File: config.mk
export PLATFORM = asap7
export DESIGN_NAME = mem_bus_arbiter
export DESIGN_NICKNAME = d
export VERILOG_FILES = /design/src/rtl/mem_bus_arbiter.sv
export SDC_FILE = /design/constraint.sdc
export NUM_CORES = 1
export LEC_CHECK = 0
export BUFFER_PORTS_ARGS = -buffer_cell BUFx2_ASAP7_75t_R
export CORE_UTILIZATION = 51
export CORNER = TC
export CTS_BUF_LIST = BUFx2_ASAP7_75t_R BUFx4_ASAP7_75t_R BUFx8_ASAP7_75t_R
export CTS_CLUSTER_SIZE = 16
export DETAILED_ROUTE_END_ITERATION = 12
export GPL_TIMING_DRIVEN = 0
export PLACE_DENSITY_LB_ADDON = 0.05
export SETUP_SLACK_MARGIN = 40.0
export SLEW_MARGIN = 25
export SYNTH_ARGS = -nofsm -noshare
export SYNTH_HDL_FRONTEND = slang
export SYNTH_SLANG_ARGS = --single-unit
File: constraint.sdc
# times in ps, capacitances in fF
create_clock -name clk -period 290 [get_ports clk]
set_clock_uncertainty 15 [all_clocks]
set_input_delay 43.5 -clock clk [delete_from_list [all_inputs] [get_ports clk]]
set_output_delay 43.5 -clock clk [all_outputs]
set_load 5 [all_outputs]
File: src/rtl/mem_bus_arbiter.sv
// Two-port round-robin arbiter sharing one memory bus between the CPU core and a debug/loader port.
// Registered strobes last WAIT_CYC+1 cycles; completion is a one-cycle ack with captured read data.
module mem_bus_arbiter #(
  parameter int unsigned ADDR_W   = 13,
  parameter int unsigned DATA_W   = 8,
  parameter int unsigned WAIT_CYC = 1
) (
  input  logic              clk,
  input  logic              rst_n,

  input  logic              cpu_req,
  input  logic              cpu_we,
  input  logic [ADDR_W-1:0] cpu_addr,
  input  logic [DATA_W-1:0] cpu_wdata,
  output logic              cpu_ack,
  output logic [DATA_W-1:0] cpu_rdata,

  input  logic              dbg_req,
  input  logic              dbg_we,
  input  logic [ADDR_W-1:0] dbg_addr,
  input  logic [DATA_W-1:0] dbg_wdata,
  output logic              dbg_ack,
  output logic [DATA_W-1:0] dbg_rdata,

  output logic [ADDR_W-1:0] mem_addr,
  output logic [DATA_W-1:0] mem_wdata,
  output logic              mem_rd,
  output logic              mem_wr,
  input  logic [DATA_W-1:0] mem_rdata,

  output logic              cpu_stall,
  output logic              busy
);

  typedef enum logic [1:0] {
    StIdle   = 2'd0,
    StAccess = 2'd1,
    StDone   = 2'd2
  } state_e;

  state_e              state_q, state_d;
  logic [2:0]          cnt_q, cnt_d;
  // last_q / owner_q: 1 = debug port, 0 = CPU port
  logic                last_q, last_d;
  logic                owner_q, owner_d;
  logic [ADDR_W-1:0]   mem_addr_q, mem_addr_d;
  logic [DATA_W-1:0]   mem_wdata_q, mem_wdata_d;
  logic                mem_rd_q, mem_rd_d;
  logic                mem_wr_q, mem_wr_d;
  logic                cpu_ack_q, cpu_ack_d;
  logic                dbg_ack_q, dbg_ack_d;
  logic [DATA_W-1:0]   cpu_rdata_q, cpu_rdata_d;
  logic [DATA_W-1:0]   dbg_rdata_q, dbg_rdata_d;
  logic                cpu_stall_q, cpu_stall_d;
  logic                busy_q, busy_d;

  logic                pick_dbg;
  logic                sel_we;

  always_comb begin
    state_d     = state_q;
    cnt_d       = cnt_q;
    last_d      = last_q;
    owner_d     = owner_q;
    mem_addr_d  = mem_addr_q;
    mem_wdata_d = mem_wdata_q;
    mem_rd_d    = mem_rd_q;
    mem_wr_d    = mem_wr_q;
    cpu_ack_d   = 1'b0;
    dbg_ack_d   = 1'b0;
    cpu_rdata_d = cpu_rdata_q;
    dbg_rdata_d = dbg_rdata_q;
    cpu_stall_d = cpu_stall_q;
    busy_d      = busy_q;
    pick_dbg    = 1'b0;
    sel_we      = 1'b0;

    unique case (state_q)
      StIdle: begin
        if (cpu_req || dbg_req) begin
          // On a tie the port that was not served last wins.
          pick_dbg    = dbg_req && (!cpu_req || !last_q);
          sel_we      = pick_dbg ? dbg_we : cpu_we;
          owner_d     = pick_dbg;
          last_d      = pick_dbg;
          mem_addr_d  = pick_dbg ? dbg_addr : cpu_addr;
          mem_wdata_d = pick_dbg ? dbg_wdata : cpu_wdata;
          mem_rd_d    = !sel_we;
          mem_wr_d    = sel_we;
          cnt_d       = 3'(WAIT_CYC);
          cpu_stall_d = pick_dbg;
          busy_d      = 1'b1;
          state_d     = StAccess;
        end
      end

      StAccess: begin
        if (cnt_q == 3'd0) begin
          if (mem_rd_q) begin
            if (owner_q) begin
              dbg_rdata_d = mem_rdata;
            end else begin
              cpu_rdata_d = mem_rdata;
            end
          end
          mem_rd_d    = 1'b0;
          mem_wr_d    = 1'b0;
          cpu_stall_d = 1'b0;
          cpu_ack_d   = !owner_q;
          dbg_ack_d   = owner_q;
          state_d     = StDone;
        end else begin
          cnt_d = cnt_q - 3'd1;
        end
      end

      StDone: begin
        busy_d  = 1'b0;
        state_d = StIdle;
      end

      default: begin
        mem_rd_d    = 1'b0;
        mem_wr_d    = 1'b0;
        cpu_stall_d = 1'b0;
        busy_d      = 1'b0;
        state_d     = StIdle;
      end
    endcase
  end

  always_ff @(posedge clk or negedge rst_n) begin
    if (!rst_n) begin
      state_q     <= StIdle;
      cnt_q       <= 3'd0;
      last_q      <= 1'b1;
      owner_q     <= 1'b0;
      mem_addr_q  <= '0;
      mem_wdata_q <= '0;
      mem_rd_q    <= 1'b0;
      mem_wr_q    <= 1'b0;
      cpu_ack_q   <= 1'b0;
      dbg_ack_q   <= 1'b0;
      cpu_rdata_q <= '0;
      dbg_rdata_q <= '0;
      cpu_stall_q <= 1'b0;
      busy_q      <= 1'b0;
    end else begin
      state_q     <= state_d;
      cnt_q       <= cnt_d;
      last_q      <= last_d;
      owner_q     <= owner_d;
      mem_addr_q  <= mem_addr_d;
      mem_wdata_q <= mem_wdata_d;
      mem_rd_q    <= mem_rd_d;
      mem_wr_q    <= mem_wr_d;
      cpu_ack_q   <= cpu_ack_d;
      dbg_ack_q   <= dbg_ack_d;
      cpu_rdata_q <= cpu_rdata_d;
      dbg_rdata_q <= dbg_rdata_d;
      cpu_stall_q <= cpu_stall_d;
      busy_q      <= busy_d;
    end
  end

  assign cpu_ack   = cpu_ack_q;
  assign dbg_ack   = dbg_ack_q;
  assign cpu_rdata = cpu_rdata_q;
  assign dbg_rdata = dbg_rdata_q;
  assign mem_addr  = mem_addr_q;
  assign mem_wdata = mem_wdata_q;
  assign mem_rd    = mem_rd_q;
  assign mem_wr    = mem_wr_q;
  assign cpu_stall = cpu_stall_q;
  assign busy      = busy_q;

endmodule

==> results.py, run 1 <==
metrics = {
    "route": {
        "drtIter0Drc": 56,
        "postRouteAntennaNets": 0,
        "routed_wl_microns": 854,
        "routed-via-count": 2996,
        "vias_per_cell": 5.83,
        "drcViolationCount": 0,
        "wire_per_inst_microns": 1.66,
        "first_pass_iters": 3,
    },
    "floorplan": {
        "dieWidth_microns": 10.5,
        "core_sq_um": 71.0,
        "rows": 31,
        "start_util": 0.520,
        "die-area_sq_um": 110,
        "io_pins": 99,
        "die_h_microns": 10.5,
    },
    "run": {
        "cap_violations": 0,
    },
    "yosys": {
        "synthFlopType": "DFFASRHQNx1",
        "ys_ff_latch": 50,
        "syn_inst": 248,
        "yosysSeqAreaShare": 0.513,
        "synth_area_per_cell_sq_um": 0.149,
        "synthDistinctLibCells": 24,
        "postSynth.asyncResetShare": 1.00,
        "yosysWarnings": 1,
        "netlist_area_sq_um": 36.9,
    },
    "worst_setup_path": {
        "crit_arrival_ps": 285,
        "reg2regPathDepth": 7,
        "path_common_cell": "BUFx6f",
        "slowest_stage": "DFFASRHQNx1",
        "crit_type": "flop to flop",
        "cp-end-kind": "flop",
        "slowest_delay_ps": 70,
        "path_cells": "BUFx6f, NAND3x2, OR5x1, BUFx6f, BUFx12f, NAND2x2, OA21x2",
        "cp-start-kind": "flop",
        "critPathRequiredTime_ps": 319,
        "crit_fanout": 6,
        "worst-r2r-setup-slack_ps": 34,
    },
    "layout": {
        "layout-drive-gt1-share": 0.553,
        "final_cells": 514,
        "area_delta_synth_final_pct": 46.6,
        "n_antenna_cell": 0,
        "fillers": 386,
        "nets": 507,
        "multi_input_area_sq_um": 14.4,
        "seq_area_sq_um": 19.0,
    },
    "pwr": {
        "p_per_area_mw_per_mm2": 23500,
        "power.leakage_nw": 41.2,
        "peakVddDrop_v": 0.00493,
    },
    "grt": {
        "grt_overflow_total": 0,
        "track_usage": 0.0919,
        "grt_max_degree": 51,
        "grt_pass1_vias": 2884,
        "grt_first_pass_wirelength_microns": 1300,
    },
    "clock_network": {
        "cts-root-buf": "BUFx2",
        "cts_tree": "built",
        "clk_path_buf_depth": 2,
        "clkLatencyLatePin_ps": 60,
        "clkSinkCount": 50,
        "cts_buffers": 5,
        "clk_pin_slew_worst_paths_ps": 48,
        "cts_max_level": 2,
    },
    "status": {
        "status": "complete, no violations",
    },
    "sta": {
        "fmax_mhz": 3900,
        "slew_viol_final": 0,
        "grt_setup_unrepaired": "true",
        "holdWs_ps": 3.14,
        "setup_viol": 0,
        "tns_ps": 0,
        "slew_headroom": 0.826,
        "worst_slew_pin_slew_ps": 55.8,
        "finalWorstPathRequiredPeriod_ps": 256,
        "final_hold_viol_count": 0,
        "fin_crit_sh": 0.884,
    },
    "placed_design": {
        "dp_hpwl_microns": 583,
        "place_congestion": 0.520,
        "dp.cells": 456,
        "io_buffers": 97,
    },
    "worst_hold_path": {
        "holdPathStages": 3,
        "hold_path.class": "input pin to flop",
    },
}
[final timing paths]
check / endpoint / startpoint
setup / recovery: dbg_rdata[7]$_DFFE_PN0P_ / cnt_q[0]$_DFFE_PN0P_
hold / removal: mem_addr[1]$_DFFE_PN0P_ / dbg_addr[1]
setup reg to reg: dbg_rdata[7]$_DFFE_PN0P_ / cnt_q[0]$_DFFE_PN0P_
hold reg to reg: dbg_rdata[5]$_DFFE_PN0P_ / dbg_rdata[5]$_DFFE_PN0P_
max in group asynchronous: last_q$_DFFE_PN1P_ / rst_n
min in group asynchronous: dbg_rdata[2]$_DFFE_PN0P_ / rst_n
[placed cells by master (no fill, tap or decap), drive strengths merged, types with 6 or more instances in the layout]
| cell type | n |
|---|---|
| OAI21 | 6 |
| OA22 | 21 |
| AO21 | 26 |
| NAND2 | 18 |
| OA21 | 19 |
| BUF | 168 |
| INV | 51 |
| DFFASRHQN | 50 |
| AND2 | 26 |
| TIEHI | 50 |
[flip-flops by register name, indices dropped and copies added, names as in the netlist]
name,flops
mem_rd,1
mem_wr,1
mem_addr,13
last_q,1
owner_q,1
dbg_ack,1
cnt_q,3
state_q,2
cpu_stall,1
cpu_rdata,8
mem_wdata,8
dbg_rdata,8
cpu_ack,1
busy,1
[per-stage QoR]
step	total power, mW	util	cell area [sq um]	setup slack, ps
after CTS	1.24	0.727	51.6	35.8
after detailed placement	1.11	0.676	47.9	24.5
final	1.27	0.763	54.1	33.7
after floorplan	0.948	-	39.1	35.6
after global placement	1.10	0.676	47.9	25.7
after global routing	1.31	0.763	54.1	29.9
[cell families after synthesis]
kind of cell    count (synthesis)  synth area share
flops                          50             0.513
buf+inv                        65             0.112
other cells                     1           0.00118
simple gates                   54             0.137
compound gates                 78             0.236
[worst max-delay path: cells and delay by family, from the launching register on]
kind / cells / cell delay, ps
AOI/OAI and AO/OA: 1 / 23
DFF: 1 / 70
and+or+nand+nor: 3 / 63
buffers and inverters: 3 / 67
[metal layers]
| layer | part of all wire | up-vias | wire length (microns) | track usage |
|---|---|---|---|---|
| M1 | - | 1156 | - | - |
| M2 | 0.33 | 1569 | 283 | 0.184 |
| M3 | 0.48 | 219 | 410 | 0.181 |
| M4 | 0.12 | 52 | 101 | 0.0452 |
| M5 | 0.068 | 0 | 58 | 0.0421 |
| M6 | 0 | 0 | 0 | 0 |
| M7 | 0 | - | 0 | 0 |
[timing repair]
| item | CTS | global route |
|---|---|---|
| pin swaps | 2 | 2 |
| cloned | 2 | 2 |
| resized for setup | 8 | 9 |
| setup buffers | 16 | 4 |
| hold buffers | 11 | 13 |
| endpoints found under the setup margin | 31 | 34 |
| endpoints found under the hold margin | 19 | 37 |
[synth_stat cells, types with 2 or more instances]
master,count,share of area
OA21x2,19,0.053
BUFx2,7,0.014
AND3x1,3,0.0071
OA22x2,21,0.083
AO21x1,26,0.062
AOI21x1,2,0.0063
OR5x1,2,0.0063
OR3x1,2,0.0047
AO32x1,3,0.0095
INVx1,49,0.058
BUFx6f,6,0.024
NAND2x1,18,0.043
AND2x2,25,0.059
BUFx12f,2,0.014
DFFASRHQNx1,50,0.51
OAI21x1,5,0.016
[power by group]
part	switching (mW)	total, mW	internal [mW]
clock	0.0670	0.0912	0.0242
sequential	0.0546	0.402	0.348
combinational	0.407	0.780	0.373
[layout make-up]
| cell class | instances | share of cell area |
|---|---|---|
| Inverter | 49 | 0.0404 |
| Clock buffer | 6 | 0.00808 |
| Multi-Input combinational cell | 133 | 0.266 |
| Sequential cell | 50 | 0.350 |
| Tap cell | 62 | 0.0334 |
| Timing Repair Buffer | 146 | 0.220 |
| Clock inverter | 2 | 0.00296 |
| Tie cell | 50 | 0.0404 |
| Buffer | 16 | 0.0385 |
Power figures use the tool's default switching activity.
==> run 2, diff against run 1 <==
ABC_AREA = 1   (was not set)
CORE_MARGIN = 3   (was not set)
==> run 2 against run 1 <==
  * Final area is 13% higher
  * First-iteration DRC count grew 3.6%
  * Highest routed layer unchanged
  * Die area increased by 100%
  * Wire length is 34% higher
  * Total power is 12% higher
  * Core utilization rose by 3.5 points
  * Critical endpoint is now cpu_rdata[0]$_DFFE_PN0P_
  * Largest power group unchanged
  * Sequential cell count unchanged
  * Fmax grew 1.7%
  * Sequential power about the same
  * Synthesized cell count rose by 8.5%
  * Clock power down 5.2%
  * Combinational power rose by 20%
==> results.py, run 2 <==
metrics = {
    "route": {
        "drtIter0Drc": 58,
        "routed_wl_microns": 1140,
        "wl_m3_microns": 541,
        "routed-via-count": 3361,
        "wl_m4_microns": 118,
        "wire_per_inst_microns": 1.94,
        "first_pass_iters": 3,
        "postRouteAntennaNets": 0,
        "drcViolationCount": 0,
        "vias_per_cell": 5.72,
        "wl_m2_microns": 376,
    },
    "clock_network": {
        "clk_pin_slew_worst_paths_ps": 46,
        "clk_path_buf_depth": 2,
        "cts_max_level": 2,
        "cts-root-buf": "BUFx2",
        "cts_tree": "built",
        "cts_buffers": 5,
        "clkLatencyLatePin_ps": 58,
        "clkSinkCount": 50,
    },
    "layout": {
        "nets": 579,
        "final_area_sq_um": 61.4,
        "n_antenna_cell": 0,
        "layout_common_cells": "BUFx2 (188), DFFASRHQNx1 (50), TIEHIx1 (50)",
        "seq_area_sq_um": 19.0,
        "final_common_cell": "BUFx2",
        "fillers": 374,
        "multi_input_area_sq_um": 18.3,
        "largest_register_ffs": 13,
        "layout-drive-gt1-share": 0.452,
        "final_core_util": 0.798,
        "final_cells": 588,
        "area_delta_synth_final_pct": 50.1,
    },
    "yosys": {
        "synthFlopType": "DFFASRHQNx1",
        "netlist_area_sq_um": 40.9,
        "synthDistinctLibCells": 21,
        "synth_area_per_cell_sq_um": 0.152,
        "synth_top_area_cell": "DFFASRHQNx1",
        "ys_top_cells_by_area": "DFFASRHQNx1 (46%), OAI21x1 (13%), OAI22x1 (7.5%)",
        "yosys-top-cells-count": "DFFASRHQNx1 (50), INVx1 (47), OAI21x1 (44)",
        "postSynth.asyncResetShare": 1.00,
        "yosysSeqAreaShare": 0.463,
        "synth_most_common_cell": "DFFASRHQNx1",
        "ys_ff_latch": 50,
        "syn_inst": 269,
        "yosysWarnings": 1,
        "yosysTopAreaCellShare": 0.463,
    },
    "worst_setup_path": {
        "critPathRequiredTime_ps": 332,
        "worst-r2r-setup-slack_ps": 38,
        "cp-start-kind": "flop",
        "cp-end-kind": "flop",
        "crit_type": "flop to flop",
        "crit_fanout": 9,
        "crit_arrival_ps": 294,
    },
    "placed_design": {
        "placed_area_sq_um": 52.1,
        "dp_hpwl_microns": 841,
        "dp.cells": 480,
        "io_buffers": 98,
        "place_congestion": 0.519,
    },
    "pwr": {
        "combPwrFrac": 0.658,
        "swShare": 0.499,
        "clkPwrFrac": 0.061,
        "p_seq_frac": 0.281,
        "power.leakage_nw": 40.5,
        "internal-power_mw": 0.714,
        "p_per_area_mw_per_mm2": 23200,
        "power.net_switching_mw": 0.712,
        "peakVddDrop_v": 0.00710,
    },
    "grt": {
        "grt_pass1_vias": 3368,
        "grt_max_degree": 51,
        "track_usage": 0.0608,
        "grt_overflow_total": 0,
        "grt_first_pass_wirelength_microns": 1760,
    },
    "sta": {
        "worst_slew_pin_slew_ps": 69.9,
        "holdWs_ps": 2.41,
        "final_hold_viol_count": 0,
        "setup_viol": 0,
        "tns_ps": 0,
        "finalWorstPathRequiredPeriod_ps": 252,
        "slew_viol_final": 0,
        "grt_setup_unrepaired": "true",
        "slew_headroom": 0.781,
        "fmax_mhz": 3970,
        "fin_crit_sh": 0.869,
    },
    "floorplan": {
        "rows": 32,
        "start_util": 0.532,
        "die-area_sq_um": 224,
        "io_pins": 99,
        "dieWidth_microns": 15.0,
        "die_h_microns": 15.0,
        "core_sq_um": 77.0,
    },
    "status": {
        "status": "complete, no violations",
    },
    "run": {
        "cap_violations": 0,
    },
    "worst_hold_path": {
        "hold_path.class": "input pin to flop",
    },
}
==> run 2: metrics by stage <==
| stage | power [mW] | setup WS, ps |
|---|---|---|
| 6_report | 1.43 | 38.0 |
| 3_3_place_gp | 1.23 | 29.1 |
| 3_5_place_dp | 1.24 | 28.0 |
| 2_1_floorplan | 1.06 | 42.6 |
| 5_1_grt | 1.48 | 29.5 |
| 4_1_cts | 1.41 | 34.7 |
==> run 2: cell families after synthesis <==
group	after synthesis	synth area share
and+or+nand+nor	79	0.225
AOI/OAI and AO/OA	72	0.219
other	1	0.00107
buffers and inverters	67	0.0919
DFF	50	0.463
==> run 2: cell type report <==
| type | count | area share |
|---|---|---|
| Multi-Input combinational cell | 151 | 0.298 |
| Inverter | 52 | 0.0401 |
| Tie cell | 50 | 0.0356 |
| Tap cell | 64 | 0.0304 |
| Timing Repair Buffer | 198 | 0.250 |
| Sequential cell | 50 | 0.309 |
| Clock inverter | 3 | 0.00309 |
| Buffer | 15 | 0.0287 |
| Clock buffer | 5 | 0.00594 |
==> run 2: worst max-delay path: stages, from the launching register on <==
cell	delay (ps)
DFFASRHQNx1	88
BUFx6f	30
NAND3x2	29
NOR3x2	45
NAND3x1	26
NAND2x1	12
==> run 2: per-layer routing <==
layer,part of all wire,vias up,global-route usage
M5,0.091,0,0.0345
M1,-,1305,-
M6,0,0,0
M3,0.47,206,0.120
M7,0,-,0
M4,0.10,68,0.0300
M2,0.33,1782,0.114
==> run 2: repair_timing <==
action                                  4_1_cts  5_1_grt
hold buffers                                 77        6
resized for setup                            12        6
pin swaps                                     2       15
hold endpoints to repair                     38       30
endpoints found under the setup margin       35       31
setup buffers                                12        3
==> run 2: final timing paths <==
| check | start | endpoint | cells after the start |
|---|---|---|---|
| worst max-delay path | cnt_q[0]$_DFFE_PN0P_ | cpu_rdata[0]$_DFFE_PN0P_ | 5 |
| worst min-delay path | cpu_addr[6] | mem_addr[6]$_DFFE_PN0P_ | 4 |
| worst max register to register | cnt_q[0]$_DFFE_PN0P_ | cpu_rdata[0]$_DFFE_PN0P_ | 5 |
| worst min register to register | mem_addr[1]$_DFFE_PN0P_ | mem_addr[1]$_DFFE_PN0P_ | 1 |
| max in group asynchronous | rst_n | last_q$_DFFE_PN1P_ | 5 |
| min in group asynchronous | rst_n | dbg_rdata[6]$_DFFE_PN0P_ | 4 |
==> run 2: power by group through the flow <==
stage          combinational [mW]  sequential [mW]  clock [mW]
3_3_place_gp                0.819            0.414           0
4_1_cts                     0.922            0.401      0.0883
5_1_grt                     0.983            0.406      0.0920
2_1_floorplan               0.647            0.409           0
6_report                    0.939            0.401      0.0865
3_5_place_dp                0.828            0.416           0
==> run 3, diff against run 2 <==
clock period = 280 ps   (was 290 ps; I/O delays follow)
==> run 3 against run 2 <==
  * Clock-buffer cell count grew 1
  * Critical path depth unchanged
  * Critical path type unchanged
  * Total power is 8.0% higher
==> results.py, run 3 (synthesis results as in run 2) <==
metrics = {
    "status": {
        "status": "complete, no violations",
    },
    "worst_setup_path": {
        "path_cells": "NAND2x2, INVx4, NAND3x2, OAI21x1, NAND2x1",
        "cp-end-kind": "flop",
        "rr_startpoint": "state_q[1]$_DFFE_PN0P_",
        "cp-start-kind": "flop",
        "crit_fanout": 8,
        "reg2reg_to": "dbg_rdata[5]$_DFFE_PN0P_",
        "slowest_delay_ps": 86,
        "crit_type": "flop to flop",
        "critPathBufInv": 1,
        "crit_family": "simple AND/OR/NAND/NOR gates",
        "reg2regPathDepth": 5,
        "crit_arrival_ps": 274,
        "critPathRequiredTime_ps": 302,
        "worst-r2r-setup-slack_ps": 29,
        "slowest_stage": "DFFASRHQNx1",
    },
    "floorplan": {
        "die_h_microns": 15.0,
        "core_sq_um": 77.0,
        "start_util": 0.532,
        "dieWidth_microns": 15.0,
        "rows": 32,
        "die-area_sq_um": 224,
        "io_pins": 99,
    },
    "pwr": {
        "peakVddDrop_v": 0.00737,
        "p_per_area_mw_per_mm2": 24600,
        "power.leakage_nw": 43.0,
    },
    "sta": {
        "setup_viol": 0,
        "fin_crit_sh": 0.898,
        "grt_setup_unrepaired": "true",
        "tns_ps": 0,
        "final_hold_viol_count": 0,
        "fmax_mhz": 3980,
        "slew_headroom": 0.784,
        "finalWorstPathRequiredPeriod_ps": 251,
        "worst_slew_pin_slew_ps": 69.1,
        "slew_viol_final": 0,
    },
    "route": {
        "drcViolationCount": 0,
        "drtIter0Drc": 53,
        "wire_per_inst_microns": 1.96,
        "routed_wl_microns": 1150,
        "first_pass_iters": 2,
        "postRouteAntennaNets": 0,
        "vias_per_cell": 5.79,
        "routed-via-count": 3398,
    },
    "clock_network": {
        "clk_path_buf_depth": 2,
        "cts_tree": "built",
        "cts-root-buf": "BUFx2",
        "clkLatencyLatePin_ps": 56,
        "clkSinkCount": 50,
        "clk_pin_slew_worst_paths_ps": 42,
        "cts_buffers": 5,
        "cts_max_level": 2,
    },
    "layout": {
        "layout_common_cells": "BUFx2 (182), DFFASRHQNx1 (50), TIEHIx1 (50)",
        "area_delta_synth_final_pct": 53.1,
        "n_antenna_cell": 0,
        "nets": 580,
        "largest_register_ffs": 13,
        "final_core_util": 0.814,
        "layout-drive-gt1-share": 0.449,
        "final_common_cell": "BUFx2",
    },
    "worst_hold_path": {
        "holdPathStages": 4,
        "hold_path.class": "input pin to flop",
        "min_to": "mem_rd$_DFFE_PN0P_",
        "min-delay-start": "dbg_we",
    },
    "grt": {
        "grt_first_pass_wirelength_microns": 1640,
        "grt_overflow_total": 0,
        "grt_max_degree": 51,
        "grt_pass1_vias": 3150,
        "track_usage": 0.0573,
    },
    "placed_design": {
        "io_buffers": 98,
        "place_congestion": 0.513,
        "dp_hpwl_microns": 814,
    },
    "run": {
        "cap_violations": 0,
    },
}
## run 3: cell types whose count changed in the layout (fill, tap and decap cells not counted)
cell and change:
BUFx2 -6, BUFx12f +5, BUFx6f +3, INVx2 -2
BUFx3 -1, BUFx4f -1, BUFx8 +1, INVx3 -1
NOR3x1 +1
## run 3: worst reg2reg max path: cells and delay by family, from the launching register on
family / cells / stage delay (ps)
buf+inv: 1 / 19
compound gates: 1 / 21
simple gates: 3 / 91
flops: 1 / 86
## run 3: area by class of cell
type	instances	area (sq um)
Multi-Input combinational cell	152	18.4
Buffer	15	2.33
Tap cell	64	1.87
Tie cell	50	2.19
Timing Repair Buffer	198	15.9
Sequential cell	50	19.0
Inverter	52	2.46
Fill cell	380	14.3
Clock buffer	6	0.539
## run 3: timing repair
item,CTS,global route
pin swaps,37,14
setup buffers,12,6
hold endpoints to repair,37,64
endpoints found under the setup margin,44,43
hold buffers,58,20
cloned,1,2
resized for setup,20,15
## run 3: how the worst max path moves through the flow
| stage | start | end | cells past startpoint |
|---|---|---|---|
| after CTS | mem_rd$_DFFE_PN0P_ | mem_rd | 4 |
| final | state_q[1]$_DFFE_PN0P_ | dbg_rdata[5]$_DFFE_PN0P_ | 5 |
| after global placement | state_q[1]$_DFFE_PN0P_ | cpu_rdata[2]$_DFFE_PN0P_ | 5 |
| after detailed placement | state_q[1]$_DFFE_PN0P_ | cpu_rdata[0]$_DFFE_PN0P_ | 5 |
| after global routing | state_q[1]$_DFFE_PN0P_ | dbg_rdata[5]$_DFFE_PN0P_ | 5 |
| after floorplan | cnt_q[0]$_DFFE_PN0P_ | cpu_rdata[0]$_DFFE_PN0P_ | 5 |
## run 3: per-layer routing
layer | vias up | GRT usage | wire [microns]
M6 | 2 | 0 | 0
M2 | 1815 | 0.112 | 383
M5 | 2 | 0.0431 | 127
M7 | - | 0 | 0
M3 | 192 | 0.103 | 527
M4 | 80 | 0.0265 | 110
M1 | 1307 | - | -
## run 3: through the flow
step | hold WS, ps | instance area, sq um | instances | power, mW | setup slack, ps
after global routing | 0.0632 | 62.7 | 587 | 1.60 | 25.4
after CTS | 0.0186 | 59.0 | 557 | 1.46 | 32.4
after floorplan | 0.332 | 43.3 | 318 | 1.10 | 38.3
after global placement | 42.1 | 52.3 | 480 | 1.29 | 24.3
final | 1.21 | 62.7 | 587 | 1.54 | 28.5
after detailed placement | 42.2 | 52.3 | 480 | 1.30 | 22.8
## run 3: report_power, final
part	switching (mW)	internal, mW	total (mW)
registers	0.0568	0.358	0.415
logic	0.628	0.407	1.04
clock network	0.0608	0.0304	0.0912
